===== config.mk =====
export PLATFORM = asap7
export DESIGN_NAME = mem_bus_arbiter
export DESIGN_NICKNAME = d
export VERILOG_FILES = /design/src/rtl/mem_bus_arbiter_pkg.sv /design/src/rtl/mem_bus_arbiter_req_slot.sv /design/src/rtl/mem_bus_arbiter.sv
export SDC_FILE = /design/constraint.sdc
export NUM_CORES = 1
export LEC_CHECK = 0
export ABC_AREA = 1
export CORE_MARGIN = 0.75
export CORE_UTILIZATION = 45
export CORNER = BC
export CTS_CLUSTER_SIZE = 10
export DETAILED_ROUTE_END_ITERATION = 16
export DONT_BUFFER_PORTS = 1
export GPL_ROUTABILITY_DRIVEN = 0
export MAX_ROUTING_LAYER = M5
export PLACE_DENSITY = 0.71
export SETUP_SLACK_MARGIN = 50.0
export SYNTH_ARGS = -nofsm -noshare
export SYNTH_HDL_FRONTEND = slang
export SYNTH_SLANG_ARGS = --single-unit

===== constraint.sdc =====
# times in ps, capacitances in fF
create_clock -name clk -period 210 [get_ports clk]
set_input_delay 31.5 -clock clk [delete_from_list [all_inputs] [get_ports clk]]
set_output_delay 31.5 -clock clk [all_outputs]
set_load 10 [all_outputs]

===== src/rtl/mem_bus_arbiter_pkg.sv =====
// Shared types for the fetch/mem memory-bus arbiter: owner encoding,
// FSM states and the captured bus-request record.
package mem_bus_arbiter_pkg;

  localparam int BUS_ADDR_W = 32;
  localparam int BUS_DATA_W = 32;

  typedef enum logic {
    OWNER_FETCH = 1'b0,
    OWNER_MEM   = 1'b1
  } owner_e;

  typedef enum logic {
    IDLE = 1'b0,
    WAIT = 1'b1
  } state_e;

  typedef struct packed {
    logic                    mode;
    logic [BUS_ADDR_W-1:0]   addr;
    logic [BUS_DATA_W-1:0]   wdata;
    logic [BUS_DATA_W/8-1:0] wstrb;
  } bus_req_t;

  function automatic owner_e other_owner(input owner_e o);
    return (o == OWNER_MEM) ? OWNER_FETCH : OWNER_MEM;
  endfunction

endpackage


===== src/rtl/mem_bus_arbiter_req_slot.sv =====
// One-deep request slot: captures a request pulse, presents it until the
// owning transaction completes, and flags pulses that arrive while occupied.
module req_slot
  import mem_bus_arbiter_pkg::*;
(
  input  logic     clk,
  input  logic     rst,
  input  logic     req_en,
  input  bus_req_t req,
  input  logic     clear,
  output logic     pending,
  output bus_req_t sel,
  output logic     overrun
);

  logic     valid;
  bus_req_t held;

  // The slot stays valid while its transaction is in flight, so a new pulse
  // during that window (including the completing cycle) is an overrun.
  always_ff @(posedge clk) begin
    if (rst) begin
      valid <= 1'b0;
      held  <= '0;
    end else if (clear) begin
      valid <= 1'b0;
    end else if (req_en && !valid) begin
      valid <= 1'b1;
      held  <= req;
    end
  end

  assign pending = valid | req_en;
  assign sel     = valid ? held : req;
  assign overrun = req_en & valid;

endmodule


===== src/rtl/mem_bus_arbiter.sv =====
// Arbitrates fetch and mem request channels onto one downstream memory bus,
// one transaction at a time, round-robin on ties; routes responses back.
module mem_bus_arbiter
  import mem_bus_arbiter_pkg::*;
#(
  parameter int ADDR_W = BUS_ADDR_W,
  parameter int DATA_W = BUS_DATA_W
) (
  input  logic              clk,
  input  logic              rst,
  input  logic              f_req_en,
  input  logic              f_mode,
  input  logic [ADDR_W-1:0] f_addr,
  input  logic [DATA_W-1:0] f_wdata,
  input  logic [DATA_W/8-1:0] f_wstrb,
  output logic              f_resp_en,
  output logic [DATA_W-1:0] f_resp_data,
  output logic              f_resp_exc,
  input  logic              m_req_en,
  input  logic              m_mode,
  input  logic [ADDR_W-1:0] m_addr,
  input  logic [DATA_W-1:0] m_wdata,
  input  logic [DATA_W/8-1:0] m_wstrb,
  output logic              m_resp_en,
  output logic [DATA_W-1:0] m_resp_data,
  output logic              m_resp_exc,
  output logic              d_req_en,
  output logic              d_mode,
  output logic [ADDR_W-1:0] d_addr,
  output logic [DATA_W-1:0] d_wdata,
  output logic [DATA_W/8-1:0] d_wstrb,
  input  logic              d_resp_en,
  input  logic [DATA_W-1:0] d_resp_data,
  input  logic              d_exc_en,
  output logic              busy,
  output logic              grant_mem,
  output logic              err_overrun
);

  state_e   state, state_nxt;
  owner_e   owner, last_grant, issue_owner;
  logic     issue, complete;
  logic     f_pending, m_pending, f_overrun, m_overrun;
  logic     f_clear, m_clear;
  bus_req_t f_in, m_in, f_sel, m_sel, issue_req;

  assign f_in = {f_mode, f_addr, f_wdata, f_wstrb};
  assign m_in = {m_mode, m_addr, m_wdata, m_wstrb};

  assign f_clear = complete && (owner == OWNER_FETCH);
  assign m_clear = complete && (owner == OWNER_MEM);

  req_slot u_f_slot (
    .clk     (clk),
    .rst     (rst),
    .req_en  (f_req_en),
    .req     (f_in),
    .clear   (f_clear),
    .pending (f_pending),
    .sel     (f_sel),
    .overrun (f_overrun)
  );

  req_slot u_m_slot (
    .clk     (clk),
    .rst     (rst),
    .req_en  (m_req_en),
    .req     (m_in),
    .clear   (m_clear),
    .pending (m_pending),
    .sel     (m_sel),
    .overrun (m_overrun)
  );

  always_ff @(posedge clk) begin
    if (rst) state <= IDLE;
    else     state <= state_nxt;
  end

  always_comb begin
    state_nxt   = state;
    issue       = 1'b0;
    complete    = 1'b0;
    issue_owner = OWNER_FETCH;
    unique case (state)
      IDLE: begin
        if (f_pending || m_pending) begin
          issue     = 1'b1;
          state_nxt = WAIT;
          if (f_pending && m_pending) issue_owner = other_owner(last_grant);
          else if (m_pending)         issue_owner = OWNER_MEM;
          else                        issue_owner = OWNER_FETCH;
        end
      end
      WAIT: begin
        if (d_resp_en || d_exc_en) begin
          complete  = 1'b1;
          state_nxt = IDLE;
        end
      end
      default: state_nxt = IDLE;
    endcase
  end

  assign issue_req = (issue_owner == OWNER_MEM) ? m_sel : f_sel;

  always_ff @(posedge clk) begin
    if (rst) begin
      owner       <= OWNER_FETCH;
      last_grant  <= OWNER_MEM;
      d_req_en    <= 1'b0;
      d_mode      <= 1'b0;
      d_addr      <= '0;
      d_wdata     <= '0;
      d_wstrb     <= '0;
      f_resp_en   <= 1'b0;
      f_resp_data <= '0;
      f_resp_exc  <= 1'b0;
      m_resp_en   <= 1'b0;
      m_resp_data <= '0;
      m_resp_exc  <= 1'b0;
      err_overrun <= 1'b0;
    end else begin
      d_req_en    <= issue;
      f_resp_en   <= f_clear;
      m_resp_en   <= m_clear;
      err_overrun <= err_overrun | f_overrun | m_overrun;
      if (issue) begin
        owner      <= issue_owner;
        last_grant <= issue_owner;
        d_mode     <= issue_req.mode;
        d_addr     <= issue_req.addr;
        d_wdata    <= issue_req.wdata;
        d_wstrb    <= issue_req.wstrb;
      end
      // Response data is only meaningful while the matching resp_en is high.
      if (f_clear) begin
        f_resp_data <= d_resp_data;
        f_resp_exc  <= d_exc_en;
      end
      if (m_clear) begin
        m_resp_data <= d_resp_data;
        m_resp_exc  <= d_exc_en;
      end
    end
  end

  assign busy      = (state == WAIT);
  assign grant_mem = (state == WAIT) && (owner == OWNER_MEM);

endmodule


## Word level (Yosys, flattened, before mapping)

Index checks and enable logic that the tools add are counted.

| storage, ports and cells | value |
|---|---|
| RAM bits | 0 |
| register bits | 282 |
| bits in latches | 0 |
| memory bits (read-only) | 0 |
| word-level logic and storage cells | 63 |
| output and inout port bits | 141 |
| memories kept | 0 |

| cells by class | value |
|---|---|
| divide/modulo/power cells | 0 |
| $lt $le $gt $ge | 0 |
| reductions and logical operators | 14 |
| multiplexer cells | 14 |
| bitwise gates (word level) | 10 |
| $add $sub $neg | 0 |
| multipliers | 0 |
| equal/unequal tests | 0 |
| shifts and indexed selects | 0 |

Operators by type and width:

| cell | count |
|---|---|
| $mux W69 | 3 |
| $mux W1 | 10 |
| $logic_and A1 B1 Y1 | 6 |
| $not A1 Y1 | 4 |
| $or A1 B1 Y1 | 4 |
| $reduce_and A2 Y1 | 2 |
| $reduce_or A2 Y1 | 2 |
| $and A1 B1 Y1 | 2 |
| $logic_not A1 Y1 | 2 |
| $logic_or A1 B1 Y1 | 2 |
| $pmux W1 S2 | 1 |

## Depth between registers and ports, before layout

Gate-level depths: netlist (run 1).

| depth | value |
|---|---|
| depth after elaboration | 6 |
| depth in mapped cells | 8 |
| mapped depth without buffers | 6 |

## Cells and area by module

From an unflattened synthesis (run 1), not the netlist that was laid out.

| unflattened totals | value |
|---|---|
| cell total of the unflattened synthesis | 1929 |
| area total of the unflattened synthesis | 231.880 µm² |

Modules (own cells, without submodules):

| module | sequential area each (µm²) | area each (µm²) | instances | cells an instance |
|---|---|---|---|---|
| req_slot | 20.412 | 61.775 | 2 | 536 |
| mem_bus_arbiter | 41.407 | 108.329 | 1 | 857 |

## Least setup slack after synthesis (run 1)

Ideal clock, no wire load.

| timing path | value |
|---|---|
| path kind | register to register |
| start point | register state, in the netlist busy |
| end point | register m_resp_data[10] |
| required time | 195.5 ps |
| buffers on the path | 1 |
| data arrival time | 177.1 ps |
| setup time | 14.5 ps |
| cell stages (with the launch flop) | 6 |
| setup slack | 18.4 ps |
| clock period less this slack | 191.6 ps |
| path through | DFFHQNx1 NOR2x2 NAND2x1 NAND2x1 BUFx6f OAI21x1 |

| between the ends | value |
|---|---|
| longest elaborated chain between the ends | 2 |

Ends and longest elaborated chain:

| element | line | source |
|---|---|---|
| from (decl) | mem_bus_arbiter.sv:40 | `state_e state, state_nxt;` |
| from (signal assigned) | mem_bus_arbiter.sv:77 | `else state <= state_nxt;` |
| $mux W1 | mem_bus_arbiter.sv:85 | `unique case (state)` |
| $logic_and A1 B1 Y1 | mem_bus_arbiter.sv:51 | `assign m_clear = complete && (owner == OWNER_MEM);` |
| to (signal assigned) | mem_bus_arbiter.sv:142 | `m_resp_data <= d_resp_data;` |
| to (decl) | mem_bus_arbiter.sv:25 | `output logic [DATA_W-1:0] m_resp_data,` |

No other way between the ends.
A chain may end at the register's enable or synchronous reset.

## Worst setup path in the final report (run 1)

| timing path | value |
|---|---|
| start point | register u_f_slot.valid |
| end point | register d_addr[2] |

| between the ends | value |
|---|---|
| longest elaborated chain between the ends | 6 |

Ends and longest elaborated chain:

| element | line | source |
|---|---|---|
| from (decl) | mem_bus_arbiter_req_slot.sv:16 | `logic valid;` |
| from (signal assigned) | mem_bus_arbiter_req_slot.sv:23 | `valid <= 1'b0;` |
| from (signal assigned) | mem_bus_arbiter_req_slot.sv:26 | `valid <= 1'b0;` |
| from (signal assigned) | mem_bus_arbiter_req_slot.sv:28 | `valid <= 1'b1;` |
| $or A1 B1 Y1 | mem_bus_arbiter_req_slot.sv:33 | `assign pending = valid \| req_en;` |
| $logic_and A1 B1 Y1 | mem_bus_arbiter.sv:90 | `if (f_pending && m_pending) issue_owner = other_owner(last_grant);` |
| $mux W1 | mem_bus_arbiter.sv:90 |  |
| $mux W1 | mem_bus_arbiter.sv:87 | `if (f_pending \|\| m_pending) begin` |
| $mux W1 | mem_bus_arbiter.sv:85 |  |
| $mux W69 | mem_bus_arbiter.sv:105 | `assign issue_req = (issue_owner == OWNER_MEM) ? m_sel : f_sel;` |
| to (signal assigned) | mem_bus_arbiter.sv:132 | `d_addr <= issue_req.addr;` |
| to (decl) | mem_bus_arbiter.sv:29 | `output logic [ADDR_W-1:0] d_addr,` |

Several ways; a longest one is shown, not always the timed one.

==> flow_summary_export.csv, run 1 <==
group,metric,value,unit
outcome,status,"complete, but fails checks",
outcome,violations,"negative hold slack",
worst_setup_path,r2r-start,"u_f_slot.valid",
worst_setup_path,rrSetupSlack,21,ps
yosys,synth_compound_area_frac,0.324,
cells_and_area,diodes,0,
sta,rsz0062_at_grt,"true",
clock_network,htreeDepth,2,
cells_and_area,nFillCells,1932,
clock_network,clk_latency,67,ps
die,die_x,23.6,µm
yosys,synth_area,220,µm²
sta,tightest_slew,117,ps
routing,ant_nets,0,
routing,drc_errors,0,
global_route,grt_pass1_wl,8930,µm
yosys,synth_comb_area_leader,"compound AO/OA/AOI/OAI gates",
job,drv_cap,0,
yosys,synthDistinctLibCells,20,
cells_and_area,drive_gt1_frac,0.482,
power,ir_worst_vdd,17900,µV
worst_setup_path,cp_slowest_cell,"DFFHQNx3",
yosys,ys_seq_area_frac,0.374,
sta,fmax,5290,MHz
clock_network,path_clk_slew,9,ps
power,p_total,0.00740,W
yosys,synth_adder_area_share,0,
worst_setup_path,rr_endpoint,"d_addr[2]",
cells_and_area,final_util,0.658,
worst_setup_path,path_cells,"BUFx3 -> BUFx12f -> NOR2x1 -> AO21x1 -> NAND2x1 -> AOI21x1",
routing,routed-wl-m3,3410,µm
clock_network,clock_path_buffers,3,
sta,setup_tns,0,ps
routing,wl_per_cell,2.43,µm
yosys,synth.avg_cell_area,0.123,µm²
worst_setup_path,critPathArrivalTime,249,ps
worst_setup_path,crit_required,270,ps
sta,min_period,189,ps
hold_path,min_to,"f_resp_data[27]",
global_route,grt_usage,0.163,
routing,wl_m2,2180,µm
placement,io_buffers,0,
yosys,yosys_warnings,1,
clock_network,cts.sinks,282,
clock_network,numCtsBuffers,34,
die,dieArea,558,µm²
yosys,yosys.area_share.simple,0.192,
sta,period_share,0.901,
power,p_per_area,23300,nW/µm²
power,leakage,210,nW
yosys,synth_fp_nets,1970,
die,rows,81,
sta,relSlewSlack,0.633,
cells_and_area,area_delta_synth_final,44.3,%
worst_setup_path,critPathMaxFanout,64,
routing,dr.pass1.iters,4,
clock_network,cts_root_buf,"BUFx8",
global_route,overflow,0,
routing,vias,18500,
worst_setup_path,slowest_delay,48,ps
sta,hold_violations,36,
placement,placed_cell_area,226,µm²
hold_path,holdPathStages,1,
worst_setup_path,start_kind,"register",
die,ios,317,
global_route,grt_pass1_vias,16700,
routing,wl_m4,651,µm
global_route,grt_max_degree,65,
routing,drt-initial-drc-count,237,
worst_setup_path,cp-end-kind,"register",
die,initial_core_util,0.456,
cells_and_area,nets,2668,
routing,drt-total-wl,6480,µm
clock_network,cts_tree,"done",
worst_setup_path,r2r_cells,6,
sta,finClkSkew,5.50,ps
yosys,ys_seq_elements,282,
sta,hold_slack,-39.7,ps
cells_and_area,postLayoutCellArea,318,µm²
hold_path,hold_start,"rst",
die,fp.dieH,23.6,µm
yosys,synthXorXnorAreaFrac,0,
routing,vias_per_cell,6.94,
hold_path,holdCritPathClass,"input port to register",
worst_setup_path,crit_type,"register to register",
placement,hpwl,3450,µm
sta,setup_viol,0,
die,design.core.area,483,µm²
yosys,syn_inst,1794,
sta,drv_slew,0,
-- routing by layer --
| layer | track usage | share of wire | vias to the layer above |
|---|---|---|---|
| M4 | 0.0366 | 0.10 | 254 |
| M7 | - | 0 | - |
| M5 | 0.0297 | 0.038 | 0 |
| M2 | 0.265 | 0.34 | 9979 |
| M6 | - | 0 | 0 |
| M3 | 0.275 | 0.53 | 1238 |
| M1 | - | - | 7000 |
-- worst max-delay path, delay by kind of cell, from the launching register on --
kind / cells / cell delay (ps)
simple gates: 2 / 35
flops: 1 / 48
buf+inv: 2 / 33
compound gates: 2 / 31
-- synth_stat cells, drive strengths merged --
master  number  area [µm²]
OAI21      314        36.6
DFFHQN     282        82.2
INV        287        12.7
AND2        72        6.30
NAND2      241        21.1
AOI21      243        28.3
BUF        130        11.6
AO21        72        6.30
NOR2       149        14.7
AND3         3       0.262
OA21         1       0.102
-- worst max-delay path by stage --
stage                   startpoint                 to  slack (ps)  cells past startpoint
global route                  busy  u_m_slot.held[27]          15                      7
finish              u_f_slot.valid          d_addr[2]          21                      6
detailed placement  u_m_slot.valid  u_m_slot.held[65]          18                      7
CTS                           busy          grant_mem          23                      2
global placement    u_m_slot.valid  u_m_slot.held[65]          19                      7
floorplan                     busy  u_f_slot.held[28]          29                      7
-- stage by stage --
stage / worst slack (ps) / std cells / hold WS, ps
2_1_floorplan: 29.1 / 1794 / 31.0
3_3_place_gp: 18.8 / 1901 / 29.6
3_5_place_dp: 18.2 / 1901 / 29.4
4_1_cts: 22.7 / 2467 / -43.6
5_1_grt: 15.1 / 2662 / -43.0
6_report: 20.8 / 2662 / -39.7
-- repair_timing --
action,CTS,global route
pin swaps,67,172
setup buffers,70,23
endpoints found under the hold margin,281,167
resized for setup,519,123
hold buffers,412,157
setup endpoints to repair,410,418
gates cloned,40,15
-- layout make-up --
class	instances	area, µm²	area share
clock buffers	42	11.0	0.0346
clock inverters	2	0.467	0.00147
inverters	287	17.0	0.0534
multi-input cells	1095	122	0.383
flip-flops and latches	282	82.3	0.259
well taps	162	4.72	0.0149
repair buffers	792	80.5	0.253
-- cell families (layout without fill, tap and decap cells) --
family,count (synthesis),after routing
AO/OA/AOI/OAI,630,630
buffers and inverters,417,1123
flip-flops,282,282
AND/OR/NAND/NOR,465,465
-- registers in the layout, indices dropped and copies added (netlist names) --
signal	flops
busy	1
d_addr	32
d_mode	1
d_req_en	1
d_wdata	32
d_wstrb	4
err_overrun	1
f_resp_data	32
f_resp_en	1
f_resp_exc	1
last_grant	1
m_resp_data	32
m_resp_en	1
m_resp_exc	1
owner	1
u_f_slot.held	69
u_f_slot.valid	1
u_m_slot.held	69
u_m_slot.valid	1
-- cell usage in the layout (no fill, tap or decap), drive strengths merged --
cell type,count
AND2,72
OA21,1
CKINVDC,1
NAND2,241
INV,288
DFFHQN,282
AND3,3
AO21,72
AOI21,243
NOR2,149
OAI21,314
BUF,834
-- power breakdown --
part	switching, W	internal (W)
registers	0.000154	0.00233
logic	0.00150	0.00107
clock network	0.000889	0.00145
total	0.00254	0.00485
Power figures use the tool's default switching activity.
==> run 2: changes to the inputs <==
CORE_ASPECT_RATIO = 0.8   (was unset)
==> flow_summary_export.csv, run 2 (synthesis results as in run 1) <==
group,metric,value,unit
outcome,status,"finished clean",
worst_setup_path,slowest_delay,49,ps
placement,preCtsSetupSlack,20.6,ps
sta,relSlewSlack,0.365,
die,initial_core_util,0.453,
power,internal_power,0.00482,W
die,dieArea,558,µm²
routing,wl_per_cell,2.42,µm
power,seq_power_share,0.337,
cells_and_area,postLayoutCellArea,315,µm²
placement,io_buffers,0,
clock_network,numCtsBuffers,34,
placement,hpwl,3470,µm
sta,drv_slew,0,
routing,drt-total-wl,6410,µm
global_route,grt_pass1_vias,16600,
worst_setup_path,start_kind,"register",
sta,finClkSkew,5.94,ps
global_route,grt_usage,0.160,
hold_path,min_to,"u_m_slot.held[14]",
worst_setup_path,critPathMaxFanout,9,
worst_setup_path,rrSetupSlack,17,ps
clock_network,cts_tree,"done",
global_route,grt_max_degree,39,
sta,min_period,193,ps
clock_network,clk_latency,67,ps
sta,hold_violations,0,
die,rows,73,
cells_and_area,final_common_cell,"BUFx2",
power,combPwrFrac,0.345,
die,ios,317,
routing,vias,18500,
power,leakage,208,nW
sta,setup_tns,0,ps
sta,fmax,5180,MHz
worst_setup_path,crit_family,"buffers and inverters",
worst_setup_path,cp-end-kind,"register",
sta,fin_ws,17.1,ps
worst_setup_path,rr_endpoint,"u_m_slot.held[52]",
worst_setup_path,critPathArrivalTime,246,ps
power,clkPwrFrac,0.318,
placement,placed_cell_area,225,µm²
worst_setup_path,crit_required,264,ps
global_route,overflow,0,
worst_setup_path,worst-path-buf-inv,5,
worst_setup_path,path_common_cell,"BUFx6f",
power,p_switching,0.00256,W
power,ir_worst_vdd,8280,µV
cells_and_area,reg_top3,"u_f_slot.held (69), u_m_slot.held (69)",
hold_path,holdCritPathClass,"input port to register",
power,power_switching_share,0.347,
die,design.core.area,486,µm²
global_route,grt_pass1_wl,8900,µm
cells_and_area,nets,2670,
hold_path,hold_start,"m_wdata[10]",
sta,rsz0062_at_grt,"true",
routing,vias_per_cell,6.99,
worst_setup_path,r2r_cells,8,
worst_setup_path,path_cells,"BUFx6f -> BUFx6f -> NAND2x2 -> AOI21x1 -> BUFx6f -> BUFx6f -> BUFx6f -> AOI21x1",
clock_network,clock_path_buffers,3,
power,p_total,0.00738,W
cells_and_area,layout_common_cells,"575 x BUFx2, 314 x OAI21x1, 278 x DFFHQNx1",
sta,setup_viol,0,
die,die_x,26.2,µm
cells_and_area,area_delta_synth_final,42.9,%
sta,tightest_slew,203,ps
worst_setup_path,crit_type,"register to register",
sta,period_share,0.918,
worst_setup_path,r2r-start,"u_m_slot.valid",
clock_network,htreeDepth,2,
routing,drc_errors,0,
power,p_per_area,23500,nW/µm²
routing,drt-initial-drc-count,246,
routing,dr.pass1.iters,4,
clock_network,cts.sinks,282,
routing,ant_nets,0,
job,drv_cap,0,
sta,hold_slack,3.82,ps
worst_setup_path,cp_slowest_cell,"DFFHQNx3",
cells_and_area,drive_gt1_frac,0.489,
clock_network,cts_root_buf,"BUFx8",
die,fp.dieH,21.3,µm
hold_path,holdPathStages,5,
clock_network,path_clk_slew,9,ps
cells_and_area,diodes,0,
[run 2: changes by cell type in the layout (fill, tap and decap cells not counted), sizes merged]
cell  change
BUF       +2
[run 2: power groups by stage]
stage	combinational, W	clock, W	sequential [W]
after floorplan	0.00165	0	0.00247
after global placement	0.00172	0	0.00248
after detailed placement	0.00174	0	0.00248
after CTS	0.00231	0.00234	0.00248
after global routing	0.00262	0.00242	0.00249
final	0.00255	0.00234	0.00249
[run 2: worst reg2reg max path, stage delays in order (launching register included)]
cell,delay [ps]
DFFHQNx3,49
BUFx6f,18
BUFx6f,14
NAND2x2,8
AOI21x1,14
BUFx6f,24
BUFx6f,30
BUFx6f,13
AOI21x1,9
[run 2: final cells by class]
class	instances	area, µm²
well taps	146	4.26
multi-input cells	1095	123
repair buffers	794	76.5
clock inverters	2	0.467
fillers	1962	172
clock buffers	42	11.0
flip-flops and latches	282	82.3
inverters	287	16.9
[run 2: layer usage]
metal | global-route usage | routed length (µm)
M2 | 0.275 | 2220
M3 | 0.249 | 3220
M4 | 0.0424 | 729
M5 | 0.0332 | 249
M6 | - | 0
M7 | - | 0
[run 2: per-stage QoR]
step	instances	util
after floorplan	1794	-
after global routing	2648	0.647
after global placement	1890	0.462
final	2648	0.647
after detailed placement	1890	0.462
after CTS	2450	0.603
[run 2: how the worst max path moves through the flow]
stage	from	to	slack, ps	cells past startpoint
after floorplan	busy	u_f_slot.held[28]	29	7
after global placement	busy	u_f_slot.held[6]	21	7
after detailed placement	busy	u_f_slot.held[52]	21	6
after CTS	busy	grant_mem	26	2
after global routing	u_m_slot.valid	d_wdata[10]	8	8
final	u_m_slot.valid	u_m_slot.held[52]	17	8
[run 2: repair_timing]
action / CTS / global route
cloned: 36 / 14
endpoints found under the setup margin: 405 / 418
hold buffers: 409 / 159
setup buffers: 71 / 25
resized for setup: 530 / 126
hold endpoints to repair: 281 / 179
pin swaps: 90 / 122
==> run 3: changes to the inputs <==
CORE_MARGIN = unset   (was 0.75)
CTS_CLUSTER_SIZE = unset   (was 10)
REMOVE_ABC_BUFFERS = 1   (was unset)
==> flow_summary_export.csv, run 3 (synthesis results as in run 1) <==
group,metric,value,unit
cells_and_area,drive_gt1_frac,0.484,
routing,drt-total-wl,6960,µm
sta,setup_tns,0,ps
hold_path,holdCritPathClass,"input port to register",
placement,io_buffers,0,
placement,placed_cell_area,223,µm²
cells_and_area,postLayoutCellArea,321,µm²
worst_setup_path,rrSetupSlack,14,ps
routing,wl_m2,2310,µm
cells_and_area,reg_top3,"u_f_slot.held (69), u_m_slot.held (69)",
die,fp.dieH,21.8,µm
power,p_per_area,21200,nW/µm²
outcome,status,"finished clean",
hold_path,holdPathStages,4,
routing,vias_per_cell,7.11,
power,ir_worst_vdd,8760,µV
clock_network,path_clk_slew,16,ps
routing,routed-wl-m3,3510,µm
worst_setup_path,critPathArrivalTime,247,ps
clock_network,cts_tree,"done",
die,design.core.area,480,µm²
cells_and_area,nets,2725,
routing,drt-initial-drc-count,286,
worst_setup_path,critPathMaxFanout,5,
global_route,overflow,0,
global_route,grt_pass1_vias,16500,
power,internal_power,0.00433,W
clock_network,cts_root_buf,"BUFx8",
worst_setup_path,slowest_delay,55,ps
global_route,grt_pass1_wl,9300,µm
routing,wl_per_cell,2.57,µm
cells_and_area,final_common_cell,"BUFx2",
clock_network,clk_latency,66,ps
power,clkPwrFrac,0.234,
clock_network,cts.sinks,282,
cells_and_area,diodes,0,
sta,min_period,196,ps
power,p_switching,0.00249,W
worst_setup_path,r2r_cells,9,
die,die_x,26.7,µm
worst_setup_path,crit_type,"register to register",
sta,setup_viol,0,
cells_and_area,final_util,0.670,
sta,fmax,5110,MHz
global_route,grt_usage,0.163,
power,power_switching_share,0.365,
worst_setup_path,start_kind,"register",
worst_setup_path,path_cells,"BUFx6f -> INVx5 -> OAI21x1 -> NOR2x2 -> BUFx6f -> BUFx12f -> BUFx4f -> AOI21x1 -> AOI21x1",
worst_setup_path,cp-end-kind,"register",
cells_and_area,stdcell_count,2703,
die,dieArea,582,µm²
job,drv_cap,0,
sta,drv_slew,0,
placement,hpwl,3570,µm
clock_network,clock_path_buffers,3,
sta,relSlewSlack,0.414,
die,initial_core_util,0.459,
routing,dr.pass1.iters,4,
sta,rsz0062_at_grt,"true",
power,leakage,214,nW
sta,hold_violations,0,
routing,drc_errors,0,
power,combPwrFrac,0.404,
worst_setup_path,crit_required,262,ps
sta,period_share,0.931,
power,seq_power_share,0.362,
cells_and_area,area_delta_synth_final,46.0,%
worst_setup_path,cp_slowest_cell,"DFFHQNx3",
die,ios,317,
clock_network,htreeDepth,1,
sta,finClkSkew,7.24,ps
sta,tightest_slew,188,ps
global_route,grt_max_degree,37,
cells_and_area,layout_common_cells,"591 x BUFx2, 314 x OAI21x1, 278 x DFFHQNx1",
routing,wl_m4,772,µm
placement,dp.cells,1896,
routing,ant_nets,0,
die,rows,72,
clock_network,numCtsBuffers,16,
routing,vias,19200,
-- run 3: cell count changes in the layout (fill, tap and decap cells not counted), moves of 2 or more --
cell | previous run | this run
NAND2x1 | 116 | 157
NAND2x2 | 125 | 84
BUFx12f | 60 | 98
BUFx6f | 62 | 85
BUFx16f | 32 | 15
BUFx2 | 575 | 591
BUFx3 | 80 | 74
BUFx24 | 0 | 2
INVx3 | 139 | 141
-- run 3: worst max-delay path, delay by kind of cell, from the launching register on --
| kind | cells | cell delay, ps |
|---|---|---|
| buffers and inverters | 5 | 72 |
| AOI/OAI and AO/OA | 3 | 30 |
| DFF | 1 | 55 |
| and+or+nand+nor | 1 | 16 |
-- run 3: what timing repair did --
item,CTS,global route
endpoints found under the setup margin,419,421
gates resized for setup,689,100
hold buffers,414,176
gates cloned,60,10
pin swaps,163,137
setup buffers,83,36
endpoints found under the hold margin,282,170
-- run 3: final cells by class --
type / count / area [µm²]
sequential: 282 / 82.3
fill: 1707 / 158
inverter: 287 / 16.9
clock inverter: 4 / 0.569
multi-input combinational: 1095 / 121
timing repair buffer: 866 / 90.5
tap: 144 / 4.20
timing repair inverter: 1 / 0.146
clock buffer: 24 / 6.23
-- run 3: power groups by stage --
stage               logic, W  registers [W]  clock network, W
finish               0.00275        0.00247           0.00160
global route         0.00283        0.00247           0.00165
CTS                  0.00252        0.00246           0.00160
detailed placement   0.00173        0.00248                 0
global placement     0.00171        0.00248                 0
floorplan            0.00196        0.00254                 0
-- run 3: final timing paths --
check	to	from
max	d_addr[17]	u_m_slot.valid
min	u_f_slot.held[61]	rst
max reg2reg	d_addr[17]	u_m_slot.valid
min reg2reg	last_grant	last_grant
-- run 3: metal layers --
layer / global-route usage / share of wire / vias up
M5: 0.0327 / 0.052 / 0
M3: 0.256 / 0.50 / 1436
M6: - / 0 / 0
M1: - / - / 7116
M7: - / 0 / -
M2: 0.280 / 0.33 / 10300
M4: 0.0388 / 0.11 / 326
-- run 3: metrics by stage --
step | total power, W | setup WS [ps] | hold WS, ps
floorplan | 0.00450 | -763 | 26.2
global route | 0.00696 | 9.54 | 1.07
detailed placement | 0.00421 | 16.6 | 30.3
finish | 0.00682 | 14.4 | 1.82
global placement | 0.00419 | 19.2 | 29.7
CTS | 0.00658 | 21.4 | -22.8
